==> config.mk <==
export PLATFORM = ihp-sg13g2
export DESIGN_NAME = digit_loader_6_4b
export DESIGN_NICKNAME = d
export VERILOG_FILES = /design/src/rtl/digit_loader_6_4b.sv
export SDC_FILE = /design/constraint.sdc
export NUM_CORES = 1
export LEC_CHECK = 0
export ABC_AREA = 0
export BUFFER_PORTS_ARGS = -buffer_cell sg13g2_buf_2
export CAP_MARGIN = 20
export CELL_PAD_IN_SITES_DETAIL_PLACEMENT = 0
export CELL_PAD_IN_SITES_GLOBAL_PLACEMENT = 1
export CORE_ASPECT_RATIO = 0.7
export CORE_UTILIZATION = 30
export DETAILED_ROUTE_END_ITERATION = 7
export PLACE_DENSITY_LB_ADDON = 0.1
export SLEW_MARGIN = 20
export SYNTH_ARGS = -nofsm -noshare
export SYNTH_HDL_FRONTEND = slang
export SYNTH_SLANG_ARGS = --single-unit
==> constraint.sdc <==
create_clock -name i_clk -period 1.1 [get_ports i_clk]
set_input_delay 0.22 -clock i_clk [delete_from_list [all_inputs] [get_ports i_clk]]
set_output_delay 0.22 -clock i_clk [all_outputs]
set_load 0.01 [all_outputs]
==> src/rtl/digit_loader_6_4b.sv <==
// rtl/digit_loader_6_4b.sv - six-slot BCD digit loader with range check and atomic commit
module digit_loader_6_4b #(
    parameter int NSLOT = 6,
    parameter int DW    = 4
) (
    input  logic          i_clk,
    input  logic          i_rst_n,
    input  logic          i_start,
    input  logic          i_valid,
    input  logic [DW-1:0] i_digit,
    output logic          o_ready,
    output logic [2:0]    o_ptr,
    output logic          o_busy,
    output logic          o_done,
    output logic          o_err,
    output logic [DW-1:0] o_out0,
    output logic [DW-1:0] o_out1,
    output logic [DW-1:0] o_out2,
    output logic [DW-1:0] o_out3,
    output logic [DW-1:0] o_out4,
    output logic [DW-1:0] o_out5
);

    localparam logic [1:0] S_IDLE   = 2'd0;
    localparam logic [1:0] S_LOAD   = 2'd1;
    localparam logic [1:0] S_COMMIT = 2'd2;

    localparam logic [2:0] LAST_SLOT = 3'(NSLOT - 1);

    logic [1:0]    r_state;
    logic [2:0]    r_ptr;
    logic          r_done;
    logic          r_err;
    logic [DW-1:0] r_shadow [0:NSLOT-1];
    logic [DW-1:0] r_out    [0:NSLOT-1];

    logic w_xfer;
    logic w_legal;

    assign w_xfer = i_valid && (r_state == S_LOAD);

    // Hours-units limit depends on the hours-tens digit already staged.
    always_comb begin
        w_legal = 1'b0;
        case (r_ptr)
            3'd0:       w_legal = (i_digit <= 4'd2);
            3'd1:       w_legal = (r_shadow[0] == 4'd2) ? (i_digit <= 4'd3) : (i_digit <= 4'd9);
            3'd2, 3'd4: w_legal = (i_digit <= 4'd5);
            3'd3, 3'd5: w_legal = (i_digit <= 4'd9);
            default:    w_legal = 1'b0;
        endcase
    end

    always_ff @(posedge i_clk or negedge i_rst_n) begin
        if (!i_rst_n) begin
            r_state <= S_IDLE;
            r_ptr   <= 3'd0;
            r_done  <= 1'b0;
            r_err   <= 1'b0;
            for (int i = 0; i < NSLOT; i++) begin
                r_shadow[i] <= '0;
                r_out[i]    <= '0;
            end
        end else begin
            r_done <= 1'b0;
            case (r_state)
                S_IDLE: begin
                    if (i_start) begin
                        r_state <= S_LOAD;
                        r_ptr   <= 3'd0;
                        r_err   <= 1'b0;
                    end
                end
                S_LOAD: begin
                    // Restart wins over a same-cycle transfer; that digit is dropped.
                    if (i_start) begin
                        r_ptr <= 3'd0;
                    end else if (w_xfer) begin
                        if (w_legal) begin
                            r_shadow[r_ptr] <= i_digit;
                            if (r_ptr == LAST_SLOT) begin
                                r_state <= S_COMMIT;
                            end else begin
                                r_ptr <= r_ptr + 3'd1;
                            end
                        end else begin
                            r_err   <= 1'b1;
                            r_ptr   <= 3'd0;
                            r_state <= S_IDLE;
                        end
                    end
                end
                S_COMMIT: begin
                    for (int i = 0; i < NSLOT; i++) begin
                        r_out[i] <= r_shadow[i];
                    end
                    r_done  <= 1'b1;
                    r_ptr   <= 3'd0;
                    r_state <= S_IDLE;
                end
                default: begin
                    r_state <= S_IDLE;
                    r_ptr   <= 3'd0;
                end
            endcase
        end
    end

    assign o_ready = (r_state == S_LOAD);
    assign o_busy  = (r_state != S_IDLE);
    assign o_ptr   = r_ptr;
    assign o_done  = r_done;
    assign o_err   = r_err;
    assign o_out0  = r_out[0];
    assign o_out1  = r_out[1];
    assign o_out2  = r_out[2];
    assign o_out3  = r_out[3];
    assign o_out4  = r_out[4];
    assign o_out5  = r_out[5];

endmodule

==> ihp-sg13g2_excerpts/config.mk <==
# Excerpt of ihp-sg13g2/config.mk
# The design's config.mk overrides what is set with ?=.
export DONT_USE_CELLS += \
sg13g2_lgcp_1 \
sg13g2_sighold \
sg13g2_slgcp_1 \
sg13g2_dfrbp_2
export MIN_ROUTING_LAYER    ?= Metal2
export MAX_ROUTING_LAYER    ?= Metal5
==> ihp-sg13g2_excerpts/tech.lef <==
# Excerpt of ihp-sg13g2/lef/sg13g2_tech.lef
LAYER Metal2
  TYPE ROUTING ;
  DIRECTION VERTICAL ;
  PITCH 0.48 ;
  WIDTH 0.20 ;
END Metal2
LAYER Metal3
  TYPE ROUTING ;
  DIRECTION HORIZONTAL ;
  PITCH 0.42 ;
  WIDTH 0.20 ;
END Metal3
LAYER Metal4
  TYPE ROUTING ;
  DIRECTION VERTICAL ;
  PITCH 0.48 ;
  WIDTH 0.20 ;
END Metal4
LAYER Metal5
  TYPE ROUTING ;
  DIRECTION HORIZONTAL ;
  PITCH 0.42 ;
  WIDTH 0.20 ;
END Metal5
# Excerpt of ihp-sg13g2/lef/sg13g2_stdcell.lef
SITE CoreSite
  CLASS CORE ;
  SIZE 0.48 BY 3.78 ;
END CoreSite
==> ihp-sg13g2_excerpts/setRC.tcl <==
# Excerpt of ihp-sg13g2/setRC.tcl
# Resistance in kohm and capacitance in pF, per um of wire. Final timing uses extracted values instead.
set_layer_rc -layer Metal2 -resistance 2.53519E-03 -capacitance 1.69121E-04
set_layer_rc -layer Metal3 -resistance 1.54329E-03 -capacitance 1.82832E-04
set_layer_rc -layer Metal4 -resistance 6.31424E-04 -capacitance 1.66454E-04
set_layer_rc -layer Metal5 -resistance 6.84051E-04 -capacitance 8.57431E-05
set_wire_rc -signal -resistance 2.07259E-03 -capacitance 1.73072E-04
set_wire_rc -clock -resistance 2.48603E-03 -capacitance 1.44812E-04
==> ihp-sg13g2_excerpts/cells.lib <==
/* An excerpt, not the whole library; the values are those that the flow read. Cells: for some kinds
   of gate, the type with the most total area after synthesis (run 1). It also covers part of the
   worst setup path after synthesis (run 1). Delay tables are given for some arcs of that path.
   Everything else is left out. */
/* ihp-sg13g2/lib/sg13g2_stdcell_typ_1p20V_25C.lib */
library (sg13g2_stdcell_typ_1p20V_25C) {
  delay_model : table_lookup;
  capacitive_load_unit (1,pf);
  leakage_power_unit : "1pW";
  time_unit : "1ns";
  voltage_unit : "1V";
  nom_temperature : 25;
  nom_voltage : 1.2;
  operating_conditions (sg13g2_stdcell_typ_1p20V_25C) {
    process : 1;
    temperature : 25;
    voltage : 1.2;
  }
  lu_table_template (TIMING_DELAY_7x7ds1) {
    variable_1 : input_net_transition;
    variable_2 : total_output_net_capacitance;
  }
  cell (sg13g2_and3_1) {
    area : 12.7008;
    pin (X) {
      direction : "output";
      function : "(A*B*C)";
      timing () {
        related_pin : "B";
        timing_sense : positive_unate;
        timing_type : combinational;
        cell_rise (TIMING_DELAY_7x7ds1) {
          index_1 ("0.0186, 0.0966, 0.174, 0.3294, 0.6408, 1.263, 2.5074");
          index_2 ("0.001, 0.0234, 0.039, 0.0648, 0.108, 0.18, 0.3");
          values ( \
            "0.0991048, 0.174572, 0.218677, 0.290269, 0.409874, 0.608918, 0.940411", \
            "0.129781, 0.205969, 0.250111, 0.321909, 0.441341, 0.640349, 0.971786", \
            "0.152556, 0.230409, 0.27465, 0.346648, 0.466386, 0.665333, 0.997062", \
            "0.186527, 0.267492, 0.311633, 0.383739, 0.503387, 0.701837, 1.03332", \
            "0.234867, 0.322889, 0.367178, 0.438386, 0.558913, 0.758174, 1.09012", \
            "0.300565, 0.402416, 0.448567, 0.520572, 0.640538, 0.838875, 1.17102", \
            "0.391261, 0.51569, 0.567002, 0.641074, 0.761564, 0.960369, 1.2917" \
          );
        }
      }
    }
    pin (A) {
      direction : "input";
      capacitance : 0.00253572;
    }
    pin (B) {
      direction : "input";
      capacitance : 0.00251441;
    }
    pin (C) {
      direction : "input";
      capacitance : 0.00252248;
    }
  }
  cell (sg13g2_buf_16) {
    area : 45.36;
    pin (X) {
      direction : "output";
      function : "A";
      timing () {
        related_pin : "A";
        timing_sense : positive_unate;
        timing_type : combinational;
        cell_fall (TIMING_DELAY_7x7ds1) {
          index_1 ("0.0186, 0.0966, 0.174, 0.3294, 0.6408, 1.263, 2.5074");
          index_2 ("0.001, 0.3744, 0.624, 1.0368, 1.728, 2.88, 4.8");
          values ( \
            "0.0631229, 0.12956, 0.165312, 0.223308, 0.320019, 0.480939, 0.749005", \
            "0.100157, 0.167888, 0.203552, 0.261638, 0.358405, 0.519348, 0.78702", \
            "0.124746, 0.194519, 0.230303, 0.288416, 0.385101, 0.546034, 0.813954", \
            "0.160312, 0.234926, 0.270804, 0.328902, 0.425571, 0.586231, 0.854067", \
            "0.208986, 0.292811, 0.329244, 0.386726, 0.482565, 0.643289, 0.910704", \
            "0.26891, 0.367907, 0.406347, 0.464199, 0.560185, 0.719694, 0.985989", \
            "0.346639, 0.465055, 0.50836, 0.569306, 0.66554, 0.826143, 1.0922" \
          );
        }
      }
    }
    pin (A) {
      direction : "input";
      capacitance : 0.0170499;
    }
  }
  cell (sg13g2_dfrbpq_1) {
    area : 48.9888;
    cell_leakage_power : 510.516;
    pin (Q) {
      direction : "output";
      function : "IQ";
    }
    pin (CLK) {
      direction : "input";
      capacitance : 0.00276968;
    }
    pin (D) {
      direction : "input";
      capacitance : 0.00141962;
    }
    pin (RESET_B) {
      direction : "input";
      capacitance : 0.00508666;
    }
    ff (IQ,IQN) {
      clear : "RESET_B'";
      clocked_on : "CLK";
      next_state : "D";
    }
  }
  cell (sg13g2_inv_1) {
    area : 5.4432;
    cell_leakage_power : 63.0032;
    pin (Y) {
      direction : "output";
      function : "!(A)";
    }
    pin (A) {
      direction : "input";
      capacitance : 0.00286745;
    }
  }
  cell (sg13g2_mux2_1) {
    area : 18.144;
    cell_leakage_power : 246.339;
    pin (X) {
      direction : "output";
      function : "(!S*A0)+(S*A1)";
    }
    pin (A0) {
      direction : "input";
      capacitance : 0.00278055;
    }
    pin (A1) {
      direction : "input";
      capacitance : 0.00288461;
    }
    pin (S) {
      direction : "input";
      capacitance : 0.00505031;
    }
  }
  cell (sg13g2_nand2_1) {
    area : 7.2576;
    cell_leakage_power : 81.2456;
    pin (Y) {
      direction : "output";
      function : "!(A*B)";
    }
    pin (A) {
      direction : "input";
      capacitance : 0.00288593;
    }
    pin (B) {
      direction : "input";
      capacitance : 0.00297812;
    }
  }
  cell (sg13g2_nor3_2) {
    area : 16.3296;
    pin (Y) {
      direction : "output";
      function : "!(A+B+C)";
      timing () {
        related_pin : "A";
        timing_sense : negative_unate;
        timing_type : combinational;
        cell_fall (TIMING_DELAY_7x7ds1) {
          index_1 ("0.0186, 0.0966, 0.174, 0.3294, 0.6408, 1.263, 2.5074");
          index_2 ("0.001, 0.0468, 0.078, 0.1296, 0.216, 0.36, 0.6");
          values ( \
            "0.0262725, 0.0810748, 0.116136, 0.173623, 0.269644, 0.42869, 0.693746", \
            "0.0566135, 0.128272, 0.165481, 0.22373, 0.319471, 0.478643, 0.74375", \
            "0.0743555, 0.164919, 0.207855, 0.270521, 0.368586, 0.527861, 0.792652", \
            "0.0987933, 0.220839, 0.274707, 0.350323, 0.459083, 0.62431, 0.890151", \
            "0.131998, 0.302776, 0.376038, 0.474456, 0.609862, 0.800712, 1.08347", \
            "0.173993, 0.417637, 0.521407, 0.656807, 0.839378, 1.0822, 1.41932", \
            "0.224347, 0.56549, 0.717142, 0.913593, 1.16654, 1.502, 1.94158" \
          );
        }
      }
    }
    pin (A) {
      direction : "input";
      capacitance : 0.00575969;
    }
    pin (B) {
      direction : "input";
      capacitance : 0.0057518;
    }
    pin (C) {
      direction : "input";
      capacitance : 0.00557185;
    }
  }
  cell (sg13g2_o21ai_1) {
    area : 9.072;
    cell_leakage_power : 126.64;
    pin (Y) {
      direction : "output";
      function : "!((A1+A2)*B1)";
    }
    pin (A1) {
      direction : "input";
      capacitance : 0.00337155;
    }
    pin (A2) {
      direction : "input";
      capacitance : 0.0033406;
    }
    pin (B1) {
      direction : "input";
      capacitance : 0.00320963;
    }
  }
}
# The excerpt's cells in the synthesized netlist (run 1)
# synth_cells_by_type
cell	count	area_um2
dfrbpq_1	55	2694.4
mux2_1	34	616.9
o21ai_1	24	217.7
nand2_1	14	101.6
inv_1	13	70.8
buf_16	1	45.4
nor3_2	1	16.3
and3_1	1	12.7
other types (23)	62	647.7
all cells	205	4423.4

# Worst setup path after synthesis (run 1), arc by arc
# Ideal clock, no wire load.
# synth_launch
kind	register to register
launch_clk_at_ns	0.0000
# synth_path_arcs
cell	pins	edges	input_transition_ns	output_load_pF	arc_delay_ns	t_out_ns
dfrbpq_1	CLK->Q	rise->fall	0.0000	0.0268	0.2076	0.2076
buf_16	A->X	fall->fall	0.0887	0.0347	0.1025	0.3101
nor2_2	A->Y	fall->rise	0.0248	0.0115	0.0728	0.3829
and3_1	B->X	rise->rise	0.0744	0.0083	0.1458	0.5287
nor3_2	A->Y	rise->fall	0.0527	0.0117	0.0541	0.5828
buf_8	A->X	fall->fall	0.0398	0.0314	0.0839	0.6666
o21ai_1	A1->Y	fall->rise	0.0279	0.0233	0.2268	0.8935
mux2_1	S->X	rise->fall	0.2628	0.0014	0.2120	1.1054
# synth_path_end
arrival_ns	1.1054
required_ns	0.9783
path_slack_ns	-0.1272

==> impl_metrics.toml, run 1 <==
[run_status]
status = "finished, violations left"
failed_checks = "negative setup slack"

[critical_path]
required_ns = 1.16
path_class = "register to register"
end_kind = "register"
critPathSlowestCell = "dfrbpq_2"
critPathTopFamily = "simple AND/OR/NAND/NOR gates"
cp_cell_sequence = "buf_2 > nor2b_2 > and3_1 > nor3_2 > nand3_1 > buf_4 > mux2_1"
critPathBufInv = 2
start_kind = "register"
crit_path_max_fanout = 6
cpPeakStageDelay_ns = 0.23
cp.arrival_ns = 1.18

[logic_synthesis]
yosys-top-cells-area = "dfrbpq_1 (61%), mux2_1 (14%), o21ai_1 (4.9%)"
ys_ff_latch = 55
synth-seq-area-share = 0.609
synth_top_area_share = 0.609
synth_top_cell_by_area = "dfrbpq_1"
synth.distinct_cells = 31
synth-main-ff-cell = "dfrbpq_1"
netlist_area_sq_mm = 0.00442
avgSynthCellArea_sq_um = 21.6
yosys_warnings = 1
synthTopCellsByCount = "dfrbpq_1 (55), mux2_1 (34), o21ai_1 (24), nand2_1 (14), inv_1 (13)"
syn_nets = 213
synthCells = 205
synth.most_common_cell = "dfrbpq_1"

[timing]
holdWs_ns = 0.279
rsz0062_at_grt = "true"
drv_fanout = 0
final.period_utilization = 1.02
setup_viol = 19
fin_ws_ns = -0.0269
drv_slew = 0
clock_skew_ns = 0.00391
fmax_mhz = 887
finalHoldViolations = 0
post-route-min-period_ns = 1.13
relSlewSlack = 0.903
worst_pin_slew_ns = 0.244

[floorplan]
rows = 26
taps = 0
initial_core_util = 0.312
die_area_sq_mm = 0.0246
die_y_um = 137
core-area_sq_mm = 0.0142
die-width_um = 180
io_pins = 39

[routing]
detail_route.wl_per_cell_um = 27.0
via_count = 1790
metal4_length_um = 52
drt_pass1_iterations = 4
drc = 0
wl_mm = 8.71
first_iter_violations = 55
vias_per_cell = 5.54
wl_metal3_mm = 4.44
highest_layer = "Metal4"
final_antenna_net_count = 0
wl_metal2_mm = 4.22

[pwr]
power.total_w = 0.00415
p_per_area_mw_per_mm2 = 732
leakagePower_nw = 564
peakVddDrop_mv = 6.96

[finish]
fin_nets = 326
seq_area_sq_mm = 0.00270
fill_cells = 896
fin_util = 0.399
multi_input_area_sq_mm = 0.00156
final_layout_size_suffix_gt1_frac = 0.307
insertedDiodeCount = 0
synthToLayoutAreaGrowth_pct = 28.1

[clocking]
cts_num_sinks = 55
clock-root-buffer = "buf_8"
clock_latency_ns = 0.17
postCtsHoldBufs = 0
cts_max_level = 3
cts_tree = "built"
cts_max_path_buffers = 2
cts_made_buffers = 9
clk_pin_slew_ns = 0.03

[global_route]
grtUsageTotal = 0.0505
grt_pass1_wl_mm = 13.6
grt_max_degree = 9
antenna_found_initial = 0
grt_pass1_vias = 2063
grt_remaining_overflow = 0

[placed_design]
gp_congestion = 0.501
dpl.hpwl_mm = 6.71
place_ws_ns = -0.179
port-buffer-count = 38

[hold_path]
min_path_type = "register to register"

[job]
cap_viol_max_count = 0
area by class of cell:
cell class              instances  share of cell area
clock buffers                  15              0.0451
clock inverters                 1            0.000961
multi-input cells             127               0.275
inverters                      13              0.0147
repair buffers                112               0.187
flip-flops and latches         55               0.476
sequential cells by signal (all words and copies together), names as in the netlist:
register  count
o_out0        4
o_out1        4
o_out5        4
o_out4        4
r_shadow     24
o_err         1
o_out2        4
r_state       2
o_done        1
o_out3        4
o_ptr         3
what timing repair did:
item | 4_1_cts | 5_1_grt
hold endpoints to repair | 0 | 0
gates resized for setup | 13 | 18
setup endpoints to repair | 25 | 52
pin swaps | 13 | 16
setup buffers | 11 | 2
worst register-to-register path, stage by stage (launching register included):
cell	delay [ns]
dfrbpq_2	0.23
buf_2	0.10
nor2b_2	0.03
and3_1	0.09
nor3_2	0.18
nand3_1	0.13
buf_4	0.12
mux2_1	0.13
kinds of logic (layout without fill, tap and decap cells):
| logic type | after synthesis | in the layout | share of synthesized area |
|---|---|---|---|
| AOI/OAI and AO/OA | 34 | 34 | 0.0759 |
| and+or+nand+nor | 58 | 58 | 0.123 |
| xor gates and xnor gates | 1 | 1 | 0.00328 |
| DFF | 55 | 55 | 0.609 |
| muxes | 34 | 34 | 0.139 |
| buffers and inverters | 23 | 141 | 0.0492 |
path summary, 6_finish.rpt:
| check | slack (ns) | depth (start not counted) | endpoint | startpoint |
|---|---|---|---|---|
| max | -0.03 | 7 | r_shadow[14]$_DFFE_PN0P_ | o_ptr[2]$_DFFE_PN0P_ |
| min | 0.28 | 1 | r_shadow[15]$_DFFE_PN0P_ | r_shadow[15]$_DFFE_PN0P_ |
| max reg2reg | -0.03 | 7 | r_shadow[14]$_DFFE_PN0P_ | o_ptr[2]$_DFFE_PN0P_ |
| min reg2reg | 0.28 | 1 | r_shadow[15]$_DFFE_PN0P_ | r_shadow[15]$_DFFE_PN0P_ |
| max in group asynchronous | 0.50 | 2 | o_out2[3]$_DFFE_PN0P_ | i_rst_n |
| min in group asynchronous | 0.29 | 1 | o_err$_DFFE_PN0P_ | i_rst_n |
stage by stage:
stage	cell area [sq um]	TNS, ns	cells
finish	5670	-0.221	323
global placement	5170	-3.01	296
global route	5670	-1.92	323
detailed placement	5170	-2.70	296
CTS	5560	-0.0694	322
floorplan	4440	-0.796	205
layer usage:
metal	vias to the layer above	GRT usage
Metal1	987	-
Metal2	790	0.111
Metal3	13	0.0927
Metal4	0	0
Metal5	-	0
cell usage in the layout, fill, tap and decap left out, types with 2 or more instances in the layout:
master	synthesis	routed
buf_1	5	53
dfrbpq_1	55	52
buf_2	2	51
mux2_1	34	34
o21ai_1	24	24
buf_8	2	15
nand2_1	14	13
inv_1	13	11
buf_4	0	8
nand3_1	7	7
nor2_2	1	5
nor2_1	9	5
a21oi_2	3	5
nor4_1	5	4
or2_1	3	3
nor2b_1	3	3
dfrbpq_2	0	3
nand2b_2	1	2
nor4_2	1	2
inv_4	0	2
nor3_1	2	2
and2_1	2	2
nand2b_1	3	2
a22oi_1	2	2
power by group:
part	internal, W	switching (W)
registers	0.00275	0.0000132
logic	0.0000990	0.000130
clock network	0.000667	0.000489
Power figures use the tool's default switching activity.
==> inputs of run 2 (changes only) <==
--- a/config.mk
+++ b/config.mk
@@ -6,13 +6,14 @@
 export NUM_CORES = 1
 export LEC_CHECK = 0
 export ABC_AREA = 0
-export BUFFER_PORTS_ARGS = -buffer_cell sg13g2_buf_2
 export CAP_MARGIN = 20
 export CELL_PAD_IN_SITES_DETAIL_PLACEMENT = 0
 export CELL_PAD_IN_SITES_GLOBAL_PLACEMENT = 1
 export CORE_ASPECT_RATIO = 0.7
 export CORE_UTILIZATION = 30
 export DETAILED_ROUTE_END_ITERATION = 7
+export DONT_BUFFER_PORTS = 1
+export GPL_TIMING_DRIVEN = 0
 export PLACE_DENSITY_LB_ADDON = 0.1
 export SLEW_MARGIN = 20
 export SYNTH_ARGS = -nofsm -noshare
==> impl_metrics.toml, run 2 (synthesis gave the netlist of run 1 again) <==
[run_status]
status = "finished, violations left"
failed_checks = "negative setup slack"

[timing]
holdWs_ns = 0.145
fin_ws_ns = -0.277
drv_slew = 0
relSlewSlack = 0.930
final.period_utilization = 1.25
rsz0062_at_grt = "true"
setup_viol = 30
fmax_mhz = 726
worst_pin_slew_ns = 0.176
clock_skew_ns = 0.00398
post-route-min-period_ns = 1.38
finalHoldViolations = 0
drv_fanout = 0

[routing]
final_antenna_net_count = 0
wl_metal3_mm = 4.25
wl_metal2_mm = 4.48
drt_pass1_iterations = 4
via_count = 1675
wl_mm = 8.82
first_iter_violations = 78
drc = 0
metal4_length_um = 88
vias_per_cell = 6.47
detail_route.wl_per_cell_um = 34.0

[floorplan]
die_area_sq_mm = 0.0246
taps = 0
die_y_um = 137
die-width_um = 180
core-area_sq_mm = 0.0142
initial_core_util = 0.312
rows = 26
io_pins = 39

[job]
cap_viol_max_count = 0

[finish]
layout_common_cells = "dfrbpq_1 (51), mux2_1 (34), buf_1 (30), o21ai_1 (24), buf_8 (20)"
top_register = "r_shadow"
insertedDiodeCount = 0
final_layout_size_suffix_gt1_frac = 0.208
fin_nets = 262
synthToLayoutAreaGrowth_pct = 19.7
layout_commonest_cell = "dfrbpq_1"
largest_reg_flops = 24

[placed_design]
gp_congestion = 0.492
port-buffer-count = 0
dpl.hpwl_mm = 6.05
place_ws_ns = -0.696

[global_route]
grt_remaining_overflow = 0
grt_max_degree = 56
grtUsagemetal4 = 0.00135
grt_pass1_wl_mm = 13.4
grt_pass1_vias = 1782
grtUsagemetal3 = 0.0864
grt.busiest_layer = "Metal2"
metal2_usage = 0.122
antenna_found_initial = 0
grtUsageTotal = 0.0512

[critical_path]
start_kind = "register"
required_ns = 1.16
cp.arrival_ns = 1.43
end_kind = "register"
crit_path_max_fanout = 6
path_class = "register to register"

[pwr]
leakagePower_nw = 595
power.total_w = 0.00409
p_per_area_mw_per_mm2 = 772
peakVddDrop_mv = 4.57

[clocking]
clk_pin_slew_ns = 0.03
cts_max_level = 3
clock-root-buffer = "buf_8"
cts_num_sinks = 55
cts_made_buffers = 9
cts_max_path_buffers = 2
cts_tree = "built"
clock_latency_ns = 0.18

[hold_path]
min_path_type = "primary input to async pin"
==> run 2: report_power, final <==
part	total (W)	switching, W	internal (W)
clock	0.00115	0.000486	0.000667
sequential	0.00278	0.0000230	0.00275
combinational	0.000157	0.0000816	0.0000755
==> run 2: what timing repair did <==
item	CTS	global route
gates resized for setup	37	8
setup buffers	32	2
setup endpoints to repair	51	34
hold buffers	0	0
pin swaps	16	9
==> run 2: worst max-delay path: stages (launching register included) <==
cell	delay, ns
dfrbpq_2	0.22
buf_8	0.09
buf_16	0.07
o21ai_1	0.14
nand2_2	0.09
nor3_2	0.15
buf_8	0.11
buf_16	0.07
o21ai_1	0.09
buf_8	0.10
mux2_1	0.13
==> run 2: layer usage <==
metal | part of all wire | up-vias
Metal1 | - | 859
Metal5 | 0 | -
Metal3 | 0.48 | 16
Metal2 | 0.51 | 800
Metal4 | 0.010 | 0
==> run 2: final cells by class <==
type                            instances  area [sq um]
Clock buffer                           15           256
Timing Repair Buffer                   39           557
Inverter                               13          78.0
Multi-Input combinational cell        127          1540
Fill cell                             864          8900
Buffer                                  9           161
Sequential cell                        55          2700
Clock inverter                          1          5.44
==> run 2: through the flow <==
stage / instance area [sq um] / TNS [ns] / util / cells
global route: 5300 / -8.63 / 0.373 / 259
CTS: 5230 / -4.77 / 0.368 / 257
global placement: 4440 / -6.07 / 0.313 / 205
finish: 5300 / -6.68 / 0.373 / 259
floorplan: 4440 / -0.796 / - / 205
detailed placement: 4520 / -15.54 / 0.318 / 215
==> run 2: final timing paths <==
path / startpoint / endpoint / slack (ns) / depth (start not counted)
hold reg to reg: r_shadow[15]$_DFFE_PN0P_ / r_shadow[15]$_DFFE_PN0P_ / 0.28 / 1
max in group asynchronous: i_rst_n / o_out0[1]$_DFFE_PN0P_ / 0.92 / 0
setup / recovery: o_ptr[2]$_DFFE_PN0P_ / r_shadow[6]$_DFFE_PN0P_ / -0.28 / 10
hold / removal: i_rst_n / o_out5[1]$_DFFE_PN0P_ / 0.14 / 0
setup reg to reg: o_ptr[2]$_DFFE_PN0P_ / r_shadow[6]$_DFFE_PN0P_ / -0.28 / 10
min in group i_clk: i_digit[0] / r_shadow[4]$_DFFE_PN0P_ / 0.17 / 1
==> inputs of run 3 (changes only) <==
--- a/config.mk
+++ b/config.mk
@@ -6,7 +6,7 @@
 export NUM_CORES = 1
 export LEC_CHECK = 0
 export ABC_AREA = 0
-export CAP_MARGIN = 20
+export CAP_MARGIN = 10
 export CELL_PAD_IN_SITES_DETAIL_PLACEMENT = 0
 export CELL_PAD_IN_SITES_GLOBAL_PLACEMENT = 1
 export CORE_ASPECT_RATIO = 0.7
@@ -14,7 +14,7 @@
 export DETAILED_ROUTE_END_ITERATION = 7
 export DONT_BUFFER_PORTS = 1
 export GPL_TIMING_DRIVEN = 0
-export PLACE_DENSITY_LB_ADDON = 0.1
+export PLACE_DENSITY = 0.64
 export SLEW_MARGIN = 20
 export SYNTH_ARGS = -nofsm -noshare
 export SYNTH_HDL_FRONTEND = slang
==> constraint.sdc (replaced) <==
create_clock -name i_clk -period 1.5 [get_ports i_clk]
set_input_delay 0.3 -clock i_clk [delete_from_list [all_inputs] [get_ports i_clk]]
set_output_delay 0.3 -clock i_clk [all_outputs]
set_load 0.01 [all_outputs]
==> impl_metrics.toml, run 3 (synthesis gave the netlist of run 1 again) <==
[routing]
drc = 0
final_antenna_net_count = 0
first_iter_violations = 50
vias_per_cell = 6.53
drt_pass1_iterations = 4
wl_mm = 7.85
detail_route.wl_per_cell_um = 33.8
via_count = 1514

[pwr]
p_per_area_mw_per_mm2 = 597
peakVddDrop_mv = 3.95
p_sw_w = 0.000395
power_frac_comb = 0.029
p_seq_frac = 0.704
leakagePower_nw = 614
power.total_w = 0.00289
intPower_w = 0.00250
p_clk_frac = 0.267
sw_frac_of_total = 0.137

[clocking]
cts_max_level = 3
cts_max_path_buffers = 2
clock-root-buffer = "buf_8"
cts_tree = "built"
clock_latency_ns = 0.17
cts_made_buffers = 9
cts_num_sinks = 55
clk_pin_slew_ns = 0.03

[critical_path]
end_kind = "register"
r2r-start = "o_ptr[2]$_DFFE_PN0P_"
start_kind = "register"
critPathBufInv = 5
crit_end = "r_shadow[13]$_DFFE_PN0P_"
crit_path_max_fanout = 8
critPathSlowestCell = "dfrbpq_2"
cp_cell_sequence = "buf_8 > buf_8 > xor2_1 > a21oi_2 > nor3_2 > buf_8 > buf_4 > nand3_1 > buf_4 > mux2_1"
rr_endpoint = "r_shadow[13]$_DFFE_PN0P_"
path_class = "register to register"
crit_top_cell = "buf_8"
ff2ff_path_depth = 10
cpPeakStageDelay_ns = 0.22
critPathTopFamily = "buffers and inverters"
cp.arrival_ns = 1.48
required_ns = 1.56
cp-startpoint = "o_ptr[2]$_DFFE_PN0P_"
cp.depth = 10
r2r_setup_slack_ns = 0.08

[run_status]
status = "finished, final reports clean"

[global_route]
grtUsagemetal4 = 0
grtUsagemetal3 = 0.0875
grt_pass1_vias = 1636
grt_max_degree = 56
antenna_found_initial = 0
metal2_usage = 0.0923
grt_pass1_wl_mm = 11.8
grt_remaining_overflow = 0
grt.busiest_layer = "Metal2"
grtUsageTotal = 0.0450

[floorplan]
rows = 26
initial_core_util = 0.312
io_pins = 39
die_y_um = 137
die_area_sq_mm = 0.0246
die-width_um = 180
taps = 0
core-area_sq_mm = 0.0142

[finish]
top_register = "r_shadow"
layout_commonest_cell = "dfrbpq_1"
fin_util = 0.341
layoutNonFillerInstCount = 232
layout_common_cells = "dfrbpq_1 (52), mux2_1 (34), o21ai_1 (24), inv_1 (14)"
final_layout_size_suffix_gt1_frac = 0.159
synthToLayoutAreaGrowth_pct = 9.60
largest_reg_flops = 24
insertedDiodeCount = 0
fin_nets = 241

[timing]
drv_fanout = 0
rsz0062_at_grt = "false"
finalHoldViolations = 0
final.period_utilization = 0.947
setup_viol = 0
holdWs_ns = 0.230
post-route-min-period_ns = 1.42
worst_pin_slew_ns = 0.251
fmax_mhz = 704
clock_skew_ns = 0.00259
drv_slew = 0
relSlewSlack = 0.900

[job]
cap_viol_max_count = 0

[placed_design]
dpl.hpwl_mm = 5.73
port-buffer-count = 0
dp_cells = 215
gp_congestion = 0.484

[hold_path]
min_path_type = "primary input to async pin"
[run 3: cell count changes in the layout (fill, tap and decap cells not counted), sizes merged]
| cell | delta |
|---|---|
| buf | -27 |
[run 3: repair_timing]
| item | CTS | global route |
|---|---|---|
| setup endpoints to repair | 24 | 24 |
| pin swaps | 6 | 4 |
| hold buffers | 0 | 0 |
| setup buffers | 6 | 1 |
| gates resized for setup | 6 | 10 |
[run 3: cell type report]
cell class              instances  area (sq um)
inverters                      13          70.8
multi-input cells             127          1520
clock inverters                 1          5.44
clock buffers                   9           212
flip-flops and latches         55          2700
fillers                       892          9350
repair buffers                 17           192
plain buffers                  10           147
[run 3: stage by stage]
stage | cell area [sq um] | worst slack, ns | TNS [ns]
5_1_grt | 4850 | 0.000867 | 0
2_1_floorplan | 4420 | 0.253 | 0
3_5_place_dp | 4500 | -0.359 | -4.89
6_report | 4850 | 0.0792 | 0
4_1_cts | 4790 | 0.000939 | 0
3_3_place_gp | 4420 | 0.0398 | 0
[run 3: power by group through the flow]
stage	logic, W	registers (W)	clock network (W)
final	0.0000840	0.00204	0.000774
after global routing	0.0000942	0.00204	0.000849
after CTS	0.0000820	0.00204	0.000798
after detailed placement	0.0000806	0.00205	0
after global placement	0.0000775	0.00205	0
after floorplan	0.0000620	0.00205	0
[run 3: per-layer routing]
metal | vias up | routed length [um]
Metal5 | - | 0
Metal4 | 0 | 26
Metal3 | 8 | 4150
Metal2 | 698 | 3680
Metal1 | 808 | -
[run 3: how the worst min path moves through the flow]
stage	startpoint	to	slack (ns)
4_1_cts	i_digit[3]	r_shadow[3]$_DFFE_PN0P_	0.24
3_3_place_gp	r_shadow[7]$_DFFE_PN0P_	r_shadow[7]$_DFFE_PN0P_	0.26
3_5_place_dp	r_shadow[15]$_DFFE_PN0P_	r_shadow[15]$_DFFE_PN0P_	0.27
5_1_grt	i_rst_n	o_out1[1]$_DFFE_PN0P_	0.23
6_report	i_rst_n	o_ptr[1]$_DFFE_PN0P_	0.23
2_1_floorplan	r_shadow[15]$_DFFE_PN0P_	r_shadow[15]$_DFFE_PN0P_	0.25
